<file path="src/rtl/link_fifo.sv">
// Flit FIFO between router TX and downstream RX; cut-through (1-cycle latency) or store-and-forward per packet.
// in_ack drops only when full (no same-cycle bypass); out_req holds with stable data until out_ack.
module link_fifo #(
  parameter int ID        = 0,
  parameter int DEPTH     = 16,
  parameter int ADDR_BITS = 4,
  parameter int FLITS     = 8,
  parameter int SAF       = 1
) (
  input  logic                 clk,
  input  logic                 reset,
  input  logic                 in_req,
  output logic                 in_ack,
  input  logic [7:0]           in_flit,
  output logic                 out_req,
  input  logic                 out_ack,
  output logic [7:0]           out_flit,
  output logic [ADDR_BITS:0]   level,
  output logic [ADDR_BITS:0]   pkts_buffered
);

  localparam int                   POS_BITS  = (FLITS > 1) ? $clog2(FLITS) : 1;
  localparam logic [ADDR_BITS:0]   FULL_LVL  = (ADDR_BITS+1)'(DEPTH);
  localparam logic [ADDR_BITS:0]   CNT_ONE   = (ADDR_BITS+1)'(1);
  localparam logic [ADDR_BITS-1:0] LAST_ADDR = ADDR_BITS'(DEPTH - 1);
  localparam logic [ADDR_BITS-1:0] ADDR_ONE  = ADDR_BITS'(1);
  localparam logic [POS_BITS-1:0]  LAST_POS  = POS_BITS'(FLITS - 1);
  localparam logic [POS_BITS-1:0]  POS_ONE   = POS_BITS'(1);

  typedef enum logic {ST_IDLE, ST_SEND} state_e;

  logic [7:0] mem [DEPTH];

  state_e                 state_q,   state_d;
  logic [ADDR_BITS-1:0]   wr_ptr_q,  wr_ptr_d;
  logic [ADDR_BITS-1:0]   rd_ptr_q,  rd_ptr_d;
  logic [ADDR_BITS:0]     level_q,   level_d;
  logic [ADDR_BITS:0]     pkts_q,    pkts_d;
  logic [POS_BITS-1:0]    in_pos_q,  in_pos_d;
  logic [POS_BITS-1:0]    out_pos_q, out_pos_d;

  logic push, pop, pkt_in_done, pkt_hdr_out;

  always_comb begin
    in_ack = (level_q != FULL_LVL);
    push   = in_req && in_ack;

    out_req = 1'b0;
    case (state_q)
      ST_IDLE: out_req = (SAF != 0) ? (pkts_q != '0) : (level_q != '0);
      ST_SEND: out_req = (level_q != '0);
      default: out_req = 1'b0;
    endcase
    pop = out_req && out_ack;

    out_flit = (level_q == '0) ? 8'h00 : mem[rd_ptr_q];

    wr_ptr_d  = wr_ptr_q;
    rd_ptr_d  = rd_ptr_q;
    level_d   = level_q;
    pkts_d    = pkts_q;
    in_pos_d  = in_pos_q;
    out_pos_d = out_pos_q;
    state_d   = state_q;

    if (push) begin
      wr_ptr_d = (wr_ptr_q == LAST_ADDR) ? '0 : wr_ptr_q + ADDR_ONE;
      in_pos_d = (in_pos_q == LAST_POS)  ? '0 : in_pos_q + POS_ONE;
    end
    if (pop) begin
      rd_ptr_d  = (rd_ptr_q == LAST_ADDR) ? '0 : rd_ptr_q + ADDR_ONE;
      out_pos_d = (out_pos_q == LAST_POS) ? '0 : out_pos_q + POS_ONE;
    end

    case ({push, pop})
      2'b10:   level_d = level_q + CNT_ONE;
      2'b01:   level_d = level_q - CNT_ONE;
      default: level_d = level_q;
    endcase

    // In cut-through the header may leave before its tail arrives; only count it down if it was complete.
    pkt_in_done = push && (in_pos_q == LAST_POS);
    pkt_hdr_out = pop && (state_q == ST_IDLE) && (pkts_q != '0);
    case ({pkt_in_done, pkt_hdr_out})
      2'b10:   pkts_d = pkts_q + CNT_ONE;
      2'b01:   pkts_d = pkts_q - CNT_ONE;
      default: pkts_d = pkts_q;
    endcase

    // A one-flit packet's header is also its tail, so it never enters SEND.
    if (pop) begin
      if (out_pos_q == LAST_POS) state_d = ST_IDLE;
      else                       state_d = ST_SEND;
    end
  end

  always_ff @(posedge clk) begin
    if (push) mem[wr_ptr_q] <= in_flit;
  end

  always_ff @(posedge clk or posedge reset) begin
    if (reset) begin
      state_q   <= ST_IDLE;
      wr_ptr_q  <= '0;
      rd_ptr_q  <= '0;
      level_q   <= '0;
      pkts_q    <= '0;
      in_pos_q  <= '0;
      out_pos_q <= '0;
    end else begin
      state_q   <= state_d;
      wr_ptr_q  <= wr_ptr_d;
      rd_ptr_q  <= rd_ptr_d;
      level_q   <= level_d;
      pkts_q    <= pkts_d;
      in_pos_q  <= in_pos_d;
      out_pos_q <= out_pos_d;
    end
  end

  assign level         = level_q;
  assign pkts_buffered = pkts_q;

endmodule

</file>
<file path="config.mk">
export PLATFORM = ihp-sg13g2
export DESIGN_NAME = link_fifo
export DESIGN_NICKNAME = d
export VERILOG_FILES = /design/src/rtl/link_fifo.sv
export SDC_FILE = /design/constraint.sdc
export NUM_CORES = 1
export LEC_CHECK = 0
export BUFFER_PORTS_ARGS = -buffer_cell sg13g2_buf_2
export CAP_MARGIN = 20
export CORE_ASPECT_RATIO = 1.2
export CORE_UTILIZATION = 25
export DETAILED_ROUTE_END_ITERATION = 8
export GPL_TIMING_DRIVEN = 0
export MAX_ROUTING_LAYER = Metal4
export PLACE_DENSITY = 0.41
export SLEW_MARGIN = 10
export SYNTH_ARGS = -nofsm -noshare
export SYNTH_HDL_FRONTEND = slang
export SYNTH_SLANG_ARGS = --single-unit
export TNS_END_PERCENT = 50
</file>
<file path="constraint.sdc">
create_clock -name clk -period 3.8 [get_ports clk]
set_input_delay 0.19 -clock clk [delete_from_list [all_inputs] [get_ports clk]]
set_output_delay 0.19 -clock clk [all_outputs]
set_load 0.02 [all_outputs]
</file>
* Word level (Yosys, flattened, before mapping) *
Memory sizes are Yosys's and may differ from the RTL's.
Cells that the tools add are included.

cells by class
  $add $sub $neg = 8
  multiply operators = 0
  divide/modulo/power cells = 0
  order comparisons = 0
  eq/ne operators = 9
  shift operators = 0
  mux-type cells = 11
  bitwise operators = 1
  reduce and logical (&&, ||, !) cells = 10

operators with widths
  operator                                           number
  case mux 5 bit (2 select lines)                    2
  adder 5 x 1 -> 5 bit (second input constant)       2
  nonzero test 5 bit                                 2
  subtractor 5 x 1 -> 5 bit (second input constant)  2
  adder 4 x 1 -> 4 bit (second input constant)       2
  == test 4 bit (second input constant)              2
  two-way mux 4 bit                                  2
  two-way mux 8 bit                                  1
  adder 3 x 1 -> 3 bit (second input constant)       2
  == test 3 bit (second input constant)              2
  two-way mux 3 bit                                  2
  logical AND 1 bit                                  5
  logical NOT 5 bit                                  1
  inequality test 5 bit (second input constant)      1
  == test 2 x 1 -> 1 bit (second input constant)     2
  == test 2 bit (second input constant)              2
  nonzero test 2 bit                                 2
  two-way mux 1 bit                                  3
  case mux 1 bit (2 select lines)                    1
  inverter 1 bit                                     1

word-level totals
  flip-flop bits (word level) = 25
  latch bits = 0
  bits in writable memories = 128
  ROM bits = 0
  bits of input ports = 12
  output and inout bits = 20
  memories = 1

memories
  name  depth  bits a word  read ports  clocked after Yosys merged registers in  write ports  line  source
  mem   16     8            1           0                                        1            32    logic [7:0] mem [DEPTH];

* Depth between registers and ports, before layout *
Gate-level depths: netlist of the first run.

  depth after elaboration = 7
  mapped depth = 8

* Worst setup path after synthesis of the first run *
No wires, ideal clock.

  kind = reg-to-reg
  from = reg level_q[0], in the netlist level[0]
  to = mem mem[3][1]
  setup time = 0.122 ns
  arrival = 1.246 ns
  data required time = 3.678 ns
  setup slack = 2.432 ns
  stages on the path, launching flop included = 9
  period minus slack after synthesis = 1.368 ns
  cells stage by stage = dfrbpq_1 buf_16 nor4_2 a21o_1 buf_8 nor3_1 nand2_1 buf_8 mux2_1

on the way
  cells in the longest elaborated chain, start to end = 4

RTL lines
  element                                  line  source
  start: declaration                       37    logic [ADDR_BITS:0] level_q, level_d;
  start signal: assignment                 114   level_q <= level_d;
  inequality test 5 bit                    45    in_ack = (level_q != FULL_LVL);
  logical AND 1 bit                        46    push = in_req && in_ack;
  two-way mux 1 bit                        98    if (push) mem[wr_ptr_q] <= in_flit;
  two-way mux 1 bit (not written as such)  98
  end: declaration                         32

No other way between the ends.

* Worst setup path in the final report of the first run *
  from = reg rd_ptr_q[0]
  to = out out_flit[5]

on the way
  cells in the longest elaborated chain, start to end = 2

RTL lines
  element                   line  source
  start: declaration        36    logic [ADDR_BITS-1:0] rd_ptr_q, rd_ptr_d;
  start signal: assignment  113   rd_ptr_q <= rd_ptr_d;
  memory read (16 x 8 bit)  n/a
  two-way mux 8 bit         56    out_flit = (level_q == '0) ? 8'h00 : mem[rd_ptr_q];
  end: declaration          17    output logic [7:0] out_flit,

No other way between the ends.

==> flow_metrics.env, run 1 <==
export IMPL_arrival_ns=2.52
export IMPL_yosysTopAreaCellShare=0.5611
export IMPL_antenna_found_initial=0
export IMPL_crit_path_start_kind="flop"
export IMPL_syn_avg_cell_area_um2=26.56
export IMPL_drt_iter0_drc=173
export IMPL_ctsResizeCount=0
export IMPL_die_y_um=288.2
export IMPL_clk_latency_ns=0.37
export IMPL_r2r_end="rd_ptr_q[2]"
export IMPL_seq_area_frac_synth=0.5611
export IMPL_setup_tns_ns=0
export IMPL_num_rows=66
export IMPL_synth_area_mm2=0.01336
export IMPL_start_util=0.2541
export IMPL_diodes=0
export IMPL_violations="max-fanout violations"
export IMPL_antenna_left=0
export IMPL_cts_tree="built"
export IMPL_r2r_start="rd_ptr_q[0]"
export IMPL_path_clk_slew_ns=0.03
export IMPL_powerDensity_mw_per_mm2=456.6
export IMPL_hold_viol_final=0
export IMPL_cts_buffer_depth=3
export IMPL_critPathMaxFanout=8
export IMPL_max_stage_delay_ns=0.48
export IMPL_reg2regPathDepth=6
export IMPL_crit_chain="buf_2 -> buf_1 -> buf_2 -> buf_1 -> mux4_1 -> a22oi_1 -> a21oi_1 -> buf_2"
export IMPL_grt_pass1_wl_um=41710
export IMPL_synth_cell_types=34
export IMPL_die_area_mm2=0.07091
export IMPL_rsz0062_at_grt="no"
export IMPL_clock_sinks=153
export IMPL_htreeDepth=5
export IMPL_drive_gt1_frac=0.1594
export IMPL_ys_top_cells_by_count="dfrbpq_1, mux2_1, mux4_1"
export IMPL_critPathKind="flop to output port"
export IMPL_crit_buf_inv=5
export IMPL_min_path_type="primary input to flop"
export IMPL_vdd_drop_max_uv=6246
export IMPL_vias_per_cell=6.012
export IMPL_dp_hpwl_um=20060
export IMPL_io_pin_count=32
export IMPL_netlist_instances=503
export IMPL_crit_required_ns=3.61
export IMPL_p_leak_nw=2386
export IMPL_min_from="in_flit[6]"
export IMPL_totalWireLength_um=28860
export IMPL_cp_top_family="buffers and inverters"
export IMPL_nets=741
export IMPL_outcome="finished, violations left"
export IMPL_grtUsageTotal=0.07608
export IMPL_wl_per_cell_um=39.32
export IMPL_gp_congestion=0.5932
export IMPL_relSlewSlack=0.7576
export IMPL_cts_setup_buffers=0
export IMPL_r2r_slack_ns=2.16
export IMPL_crit_top_cell="buf_2"
export IMPL_path_depth=8
export IMPL_core_area_mm2=0.05257
export IMPL_fin_crit_ns=2.713
export IMPL_hold_depth=2
export IMPL_taps=0
export IMPL_grt_max_degree=17
export IMPL_yosys_warnings=1
export IMPL_setup_viol=0
export IMPL_cts_buffers=49
export IMPL_grt_pass1_vias=4943
export IMPL_grt_overflow=0
export IMPL_fp_dieW_um=246.0
export IMPL_drtPass1Iterations=4
export IMPL_synth_top_cell_by_area="dfrbpq_1"
export IMPL_route_detailed_drc=0
export IMPL_endpoint_kind="output port"
export IMPL_drv_cap=0
export IMPL_drv_fanout=1
export IMPL_finClkSkew_ns=0.005314
export IMPL_hold_path_end="mem[6][6]"
export IMPL_cts_root_buf="buf_8"
export IMPL_place_ws_ns=1.351
export IMPL_yosysMostFrequentCell="dfrbpq_1"
export IMPL_synth_main_ff_cell="dfrbpq_1"
export IMPL_holdWs_ns=0.04205
export IMPL_fmax_mhz=368.7
export IMPL_hold_buffers=0
export IMPL_critPathSlowestCell="buf_1"
export IMPL_vias=4413
export IMPL_layout_setup_ws_ns=1.087
export IMPL_syn_to_final_growth_pct=21.50
export IMPL_n_fill_cell=3365
export IMPL_worst_slew_pin_slew_ns=0.6079
export IMPL_io_buffers=23
export IMPL_synth_area_leaders="dfrbpq_1, mux2_1, mux4_1, buf_8, xnor2_1"
export IMPL_slew_violations=0
export IMPL_fin_crit_sh=0.7138
export IMPL_synth_seq_cells=153
## metal layers
metal / GRT usage / vias to the layer above / routed length, um
Metal4: 0 / 0 / 201
Metal3: 0.08938 / 31 / 12930
Metal5: - / - / 0
Metal1: - / 2315 / -
Metal2: 0.1352 / 2067 / 15730
## registers in the layout, indices dropped and copies added, names as in the netlist
register / flops
mem: 128
level: 5
out_pos_q: 3
pkts_buffered: 5
rd_ptr_q: 4
state_q: 1
wr_ptr_q: 4
in_pos_q: 3
## cell families after synthesis
logic type	synth area share
compound gates	0.02914
mux	0.2678
flops	0.5611
other cells	0.0005433
xor+xnor	0.02608
buf+inv	0.06886
simple gates	0.04645
## layout by cell type, fill, tap and decap left out, types with 4 or more instances in the layout
master,Yosys,layout
buf_2,6,29
buf_1,10,33
inv_1,5,12
nor2b_1,8,8
nand3_1,7,7
tiehi,1,128
a21oi_1,12,12
dfrbpq_1,153,153
dlygate4sd2_1,8,8
mux2_1,130,130
xor2_1,4,4
xnor2_1,20,20
nand4_1,4,4
a22oi_1,22,22
buf_4,14,14
mux4_1,32,32
nand2_1,16,16
nor3_1,4,4
buf_8,17,50
buf_16,1,17
nor2_1,6,6
## how the worst max path moves through the flow
stage,from,end,slack (ns)
3_5_place_dp,rd_ptr_q[0],out_flit[5],1.35
6_report,rd_ptr_q[0],out_flit[5],1.09
2_1_floorplan,level[0],mem[3][1],2.43
4_1_cts,rd_ptr_q[0],out_flit[5],0.93
3_3_place_gp,rd_ptr_q[2],out_flit[7],1.95
5_1_grt,rd_ptr_q[0],out_flit[5],0.82
## layout make-up
cell class / count / area [um2] / share of cell area
Timing Repair Buffer: 48 / 408.2 / 0.02515
Sequential cell: 153 / 7495 / 0.4618
Buffer: 56 / 892.7 / 0.05500
Clock inverter: 7 / 38.10 / 0.002347
Inverter: 5 / 27.22 / 0.001677
Clock buffer: 49 / 1504 / 0.09267
Tie cell: 128 / 929.0 / 0.05723
Multi-Input combinational cell: 288 / 4937 / 0.3042
## where the power goes
group	switching, mW	total (mW)	internal [mW]
Sequential	0.291	3.54	3.24
Combinational	0.914	2.06	1.15
Clock	0.559	1.81	1.25
## per-stage QoR
| step | util | instances | total power, mW | instance area [um2] |
|---|---|---|---|---|
| 6_report | 0.3088 | 734 | 7.412 | 16230 |
| 5_1_grt | 0.3088 | 734 | 7.762 | 16230 |
| 4_1_cts | 0.3081 | 732 | 7.491 | 16200 |
| 3_5_place_dp | 0.2788 | 676 | 5.657 | 14660 |
| 3_3_place_gp | 0.2756 | 653 | 5.554 | 14490 |
| 2_1_floorplan | - | 630 | 4.958 | 14280 |
(Power assumes the default switching activity.)
==> inputs of run 2 (changes only) <==
==> constraint.sdc (replaced) <==
create_clock -name clk -period 2.6 [get_ports clk]
set_input_delay 0.13 -clock clk [delete_from_list [all_inputs] [get_ports clk]]
set_output_delay 0.13 -clock clk [all_outputs]
set_load 0.02 [all_outputs]
==> run 2 against run 1 <==
Against the previous run: the run still ends with max-fanout violations unresolved; power up 46%; worst setup slack worse by 0.78 ns; final area up 0.64%; clock-buffer cell count unchanged; core utilization up 0.20 points; via count up 0.43%; sequential share of layout area down 0.29 points; critical path depth down 1; non-clock buffer count up 6; highest routed layer unchanged.
==> flow_metrics.env, run 2 (synthesis gave the netlist of run 1 again) <==
export IMPL_r2r_slack_ns=0.98
export IMPL_fin_crit_ns=2.294
export IMPL_antenna_found_initial=0
export IMPL_min_path_type="primary input to flop"
export IMPL_crit_path_start_kind="flop"
export IMPL_clk_latency_ns=0.37
export IMPL_drt_iter0_drc=191
export IMPL_regMostFlops="mem"
export IMPL_wl_per_cell_um=39.14
export IMPL_fmax_mhz=435.9
export IMPL_endpoint_kind="output port"
export IMPL_setup_tns_ns=0
export IMPL_vdd_drop_max_uv=9061
export IMPL_io_buffers=23
export IMPL_cts_root_buf="buf_8"
export IMPL_hold_depth=5
export IMPL_core_area_mm2=0.05257
export IMPL_power_mw=10.84
export IMPL_final_common_cell="dfrbpq_1"
export IMPL_start_util=0.2541
export IMPL_slew_violations=0
export IMPL_wl_metal2_um=15850
export IMPL_min_from="in_req"
export IMPL_syn_to_final_growth_pct=22.27
export IMPL_r2r_end="level[3]"
export IMPL_setup_worst_path_end="out_flit[7]"
export IMPL_grt_pass1_wl_um=41750
export IMPL_outcome="finished, violations left"
export IMPL_dp_hpwl_um=20060
export IMPL_finClkSkew_ns=0.005497
export IMPL_taps=0
export IMPL_r2r_start="level[0]"
export IMPL_die_area_mm2=0.07091
export IMPL_layout_common_cells="dfrbpq_1, mux2_1, tiehi"
export IMPL_setup_viol=0
export IMPL_fin_crit_sh=0.8823
export IMPL_critPathMaxFanout=8
export IMPL_clock_sinks=153
export IMPL_drv_fanout=1
export IMPL_grt_overflow=0
export IMPL_nets=747
export IMPL_htreeDepth=5
export IMPL_grt_pass1_vias=4980
export IMPL_reg2regPathDepth=9
export IMPL_cts_buffer_depth=3
export IMPL_relSlewSlack=0.7634
export IMPL_antenna_left=0
export IMPL_rsz0062_at_grt="no"
export IMPL_cts_buffers=49
export IMPL_hold_viol_final=0
export IMPL_vias_per_cell=5.989
export IMPL_largest_reg_flops=128
export IMPL_p_leak_nw=2383
export IMPL_cts_setup_buffers=0
export IMPL_io_pin_count=32
export IMPL_cts_tree="built"
export IMPL_powerDensity_mw_per_mm2=663.6
export IMPL_gp_congestion=0.5932
export IMPL_critPathKind="flop to output port"
export IMPL_totalWireLength_um=28960
export IMPL_path_clk_slew_ns=0.03
export IMPL_violations="max-fanout violations"
export IMPL_critPathLaunch="rd_ptr_q[2]"
export IMPL_num_rows=66
export IMPL_drv_cap=0
export IMPL_wl_metal4_um=182
export IMPL_die_y_um=288.2
export IMPL_worst_slew_pin_slew_ns=0.5932
export IMPL_drive_gt1_frac=0.1622
export IMPL_grtUsageTotal=0.07605
export IMPL_route_detailed_drc=0
export IMPL_drtPass1Iterations=5
export IMPL_vias=4432
export IMPL_arrival_ns=2.16
export IMPL_n_fill_cell=3359
export IMPL_crit_required_ns=2.47
export IMPL_fp_dieW_um=246.0
export IMPL_diodes=0
export IMPL_top_layer_used="Metal4"
export IMPL_grt_max_degree=17
export IMPL_wl_metal3_um=12930
run 2: what timing repair did:
item / 4_1_cts / 5_1_grt
endpoints found under the setup margin: 7 / 5
pin swaps: 0 / 0
hold buffers: 8 / 0
resized for setup: 2 / 1
endpoints found under the hold margin: 48 / 0
run 2: worst max-delay path, stage by stage, from the launching register on:
cell and delay, ns:
dfrbpq_1 0.17, buf_1 0.30, buf_1 0.27, buf_1 0.38
mux4_1 0.22, a22oi_1 0.15, a21oi_1 0.17, buf_2 0.14
run 2: metrics by stage:
step	area, um2	hold WS, ns	std cells	setup slack, ns	util
3_3_place_gp	14490	0.2718	653	0.8114	0.2756
4_1_cts	16330	0.09542	740	0.02993	0.3107
6_report	16340	0.1101	740	0.3060	0.3107
3_5_place_dp	14660	0.2738	676	0.2107	0.2788
2_1_floorplan	14280	0.2560	630	1.232	-
5_1_grt	16340	0.1216	740	0.09564	0.3107
run 2: where the power goes:
| group | switching, mW | internal [mW] |
|---|---|---|
| logic | 1.34 | 1.68 |
| clock network | 0.820 | 1.83 |
| registers | 0.426 | 4.74 |
run 2: cell type report:
class,count,area (um2),area share
clock buffer,49,1504,0.09208
tie,128,929.0,0.05687
sequential,153,7495,0.4588
clock inverter,7,38.10,0.002333
inverter,5,27.22,0.001666
buffer,56,892.7,0.05465
timing repair buffer,54,511.7,0.03132
multi-input combinational,288,4937,0.3022
run 2: worst min-delay path by stage:
stage / endpoint / slack (ns)
finish: level[4] / 0.11
global route: level[4] / 0.12
CTS: level[4] / 0.1
detailed placement: in_pos_q[2] / 0.27
global placement: in_pos_q[2] / 0.27
floorplan: in_pos_q[2] / 0.26
run 2: routing by layer:
metal / vias up / global-route usage
Metal1: 2320 / -
Metal2: 2082 / 0.1350
Metal3: 30 / 0.08938
Metal4: 0 / 0
Metal5: - / -
==> inputs of run 3 (changes only) <==
--- a/config.mk
+++ b/config.mk
@@ -12,7 +12,7 @@
 export DETAILED_ROUTE_END_ITERATION = 8
 export GPL_TIMING_DRIVEN = 0
 export MAX_ROUTING_LAYER = Metal4
-export PLACE_DENSITY = 0.41
+export PLACE_DENSITY = 0.44
 export SLEW_MARGIN = 10
 export SYNTH_ARGS = -nofsm -noshare
 export SYNTH_HDL_FRONTEND = slang
==> run 3 against run 2 <==
Against the previous run: critical path type unchanged; non-clock buffer count up 1; sequential power about the same; critical endpoint is now out_flit[5]; register-to-register slack better by 0.04 ns; clock skew up 0.00083 ns; final area about the same; maximum frequency up 1.9%; first-iteration DRC count up 1.0%; the run still ends with max-fanout violations unresolved; cell count up 0.14%; hold slack worse by 0.0046 ns; core utilization about the same.
==> flow_metrics.env, run 3 (synthesis gave the netlist of run 1 again) <==
export IMPL_clk_latency_ns=0.37
export IMPL_die_y_um=288.2
export IMPL_diodes=0
export IMPL_syn_to_final_growth_pct=22.33
export IMPL_dp_hpwl_um=19610
export IMPL_grt_overflow=0
export IMPL_hold_viol_final=0
export IMPL_worst_slew_pin_slew_ns=0.7189
export IMPL_taps=0
export IMPL_vias=4474
export IMPL_min_path_type="primary input to flop"
export IMPL_cts_buffer_depth=3
export IMPL_layout_setup_ws_ns=0.3493
export IMPL_relSlewSlack=0.7133
export IMPL_critPathKind="flop to output port"
export IMPL_start_util=0.2541
export IMPL_fin_crit_sh=0.8657
export IMPL_drv_cap=0
export IMPL_rsz0062_at_grt="no"
export IMPL_clock_sinks=153
export IMPL_crit_top_cell="buf_2"
export IMPL_fin_cells=741
export IMPL_layout_common_cells="dfrbpq_1, mux2_1, tiehi"
export IMPL_place_ws_ns=0.2903
export IMPL_grt_max_degree=17
export IMPL_fin_util=0.3109
export IMPL_power_mw=10.80
export IMPL_fmax_mhz=444.3
export IMPL_crit_chain="buf_2 -> buf_2 -> buf_2 -> buf_2 -> mux4_1 -> a22oi_1 -> a21oi_1 -> buf_2"
export IMPL_finClkSkew_ns=0.006331
export IMPL_fp_dieW_um=246.0
export IMPL_grtUsageTotal=0.07428
export IMPL_violations="max-fanout violations"
export IMPL_totalWireLength_um=28240
export IMPL_crit_buf_inv=5
export IMPL_cts_tree="built"
export IMPL_htreeDepth=5
export IMPL_crit_path_start_kind="flop"
export IMPL_num_rows=66
export IMPL_outcome="finished, violations left"
export IMPL_antenna_left=0
export IMPL_cp_top_family="buffers and inverters"
export IMPL_wl_per_cell_um=38.12
export IMPL_io_pin_count=32
export IMPL_core_area_mm2=0.05257
export IMPL_gp_congestion=0.5946
export IMPL_r2r_slack_ns=1.02
export IMPL_cts_setup_buffers=0
export IMPL_setup_tns_ns=0
export IMPL_setup_viol=0
export IMPL_vdd_drop_max_uv=9153
export IMPL_die_area_mm2=0.07091
export IMPL_dp_cells=677
export IMPL_drtPass1Iterations=6
export IMPL_cts_root_buf="buf_8"
export IMPL_path_clk_slew_ns=0.03
export IMPL_grt_pass1_vias=4987
export IMPL_nets=748
export IMPL_regMostFlops="mem"
export IMPL_powerDensity_mw_per_mm2=660.8
export IMPL_drv_fanout=1
export IMPL_largest_reg_flops=128
export IMPL_route_detailed_drc=0
export IMPL_antenna_found_initial=0
export IMPL_drt_iter0_drc=193
export IMPL_io_buffers=23
export IMPL_critPathMaxFanout=8
export IMPL_arrival_ns=2.12
export IMPL_crit_required_ns=2.47
export IMPL_max_stage_delay_ns=0.30
export IMPL_p_leak_nw=2381
export IMPL_drive_gt1_frac=0.1619
export IMPL_endpoint_kind="output port"
export IMPL_grt_pass1_wl_um=41210
export IMPL_final_common_cell="dfrbpq_1"
export IMPL_critPathSlowestCell="mux4_1"
export IMPL_fin_crit_ns=2.251
export IMPL_slew_violations=0
export IMPL_vias_per_cell=6.038
export IMPL_cts_buffers=49
-- run 3: final timing paths --
path,startpoint,cells after the start,end
max reg2reg,level[0],9,level[3]
min reg2reg,in_pos_q[2],1,in_pos_q[2]
min in group asynchronous,reset,4,wr_ptr_q[3]
max,rd_ptr_q[0],8,out_flit[5]
min,in_req,5,level[4]
max in group asynchronous,reset,4,pkts_buffered[2]
-- run 3: cell type report --
class,instances,area (um2)
multi-input cells,288,4937
fillers,3354,36230
tie cells,128,929.0
clock buffers,49,1504
flip-flops and latches,153,7495
repair buffers,55,518.9
inverters,5,27.22
plain buffers,56,892.7
clock inverters,7,38.10
-- run 3: what timing repair did --
action / CTS / global route
endpoints found under the setup margin: 7 / 2
gates resized for setup: 2 / 1
pin swaps: 0 / 0
hold buffers: 8 / 0
endpoints found under the hold margin: 47 / 0
-- run 3: per-layer routing --
layer | vias up | track usage | wire, um
Metal1 | 2325 | - | -
Metal2 | 2111 | 0.1274 | 14910
Metal3 | 38 | 0.08952 | 12970
Metal4 | 0 | 0.001643 | 363
Metal5 | - | - | 0
-- run 3: worst min-delay path: stages --
cell and delay, ns:
buf_2 0.07, inv_1 0.06, nand3_1 0.05, a21oi_1 0.06
nand2b_1 0.07
-- run 3: per-stage QoR --
stage | area (um2) | hold WS, ns
floorplan | 14280 | 0.2560
global placement | 14490 | 0.2715
detailed placement | 14660 | 0.2745
CTS | 16340 | 0.09049
global route | 16340 | 0.1041
finish | 16340 | 0.1055
-- run 3: where the power goes --
| group | switching [mW] | total [mW] | internal [mW] |
|---|---|---|---|
| logic | 1.30 | 2.97 | 1.68 |
| registers | 0.419 | 5.16 | 4.74 |
| clock network | 0.831 | 2.67 | 1.83 |
| total | 2.55 | 10.8 | 8.25 |
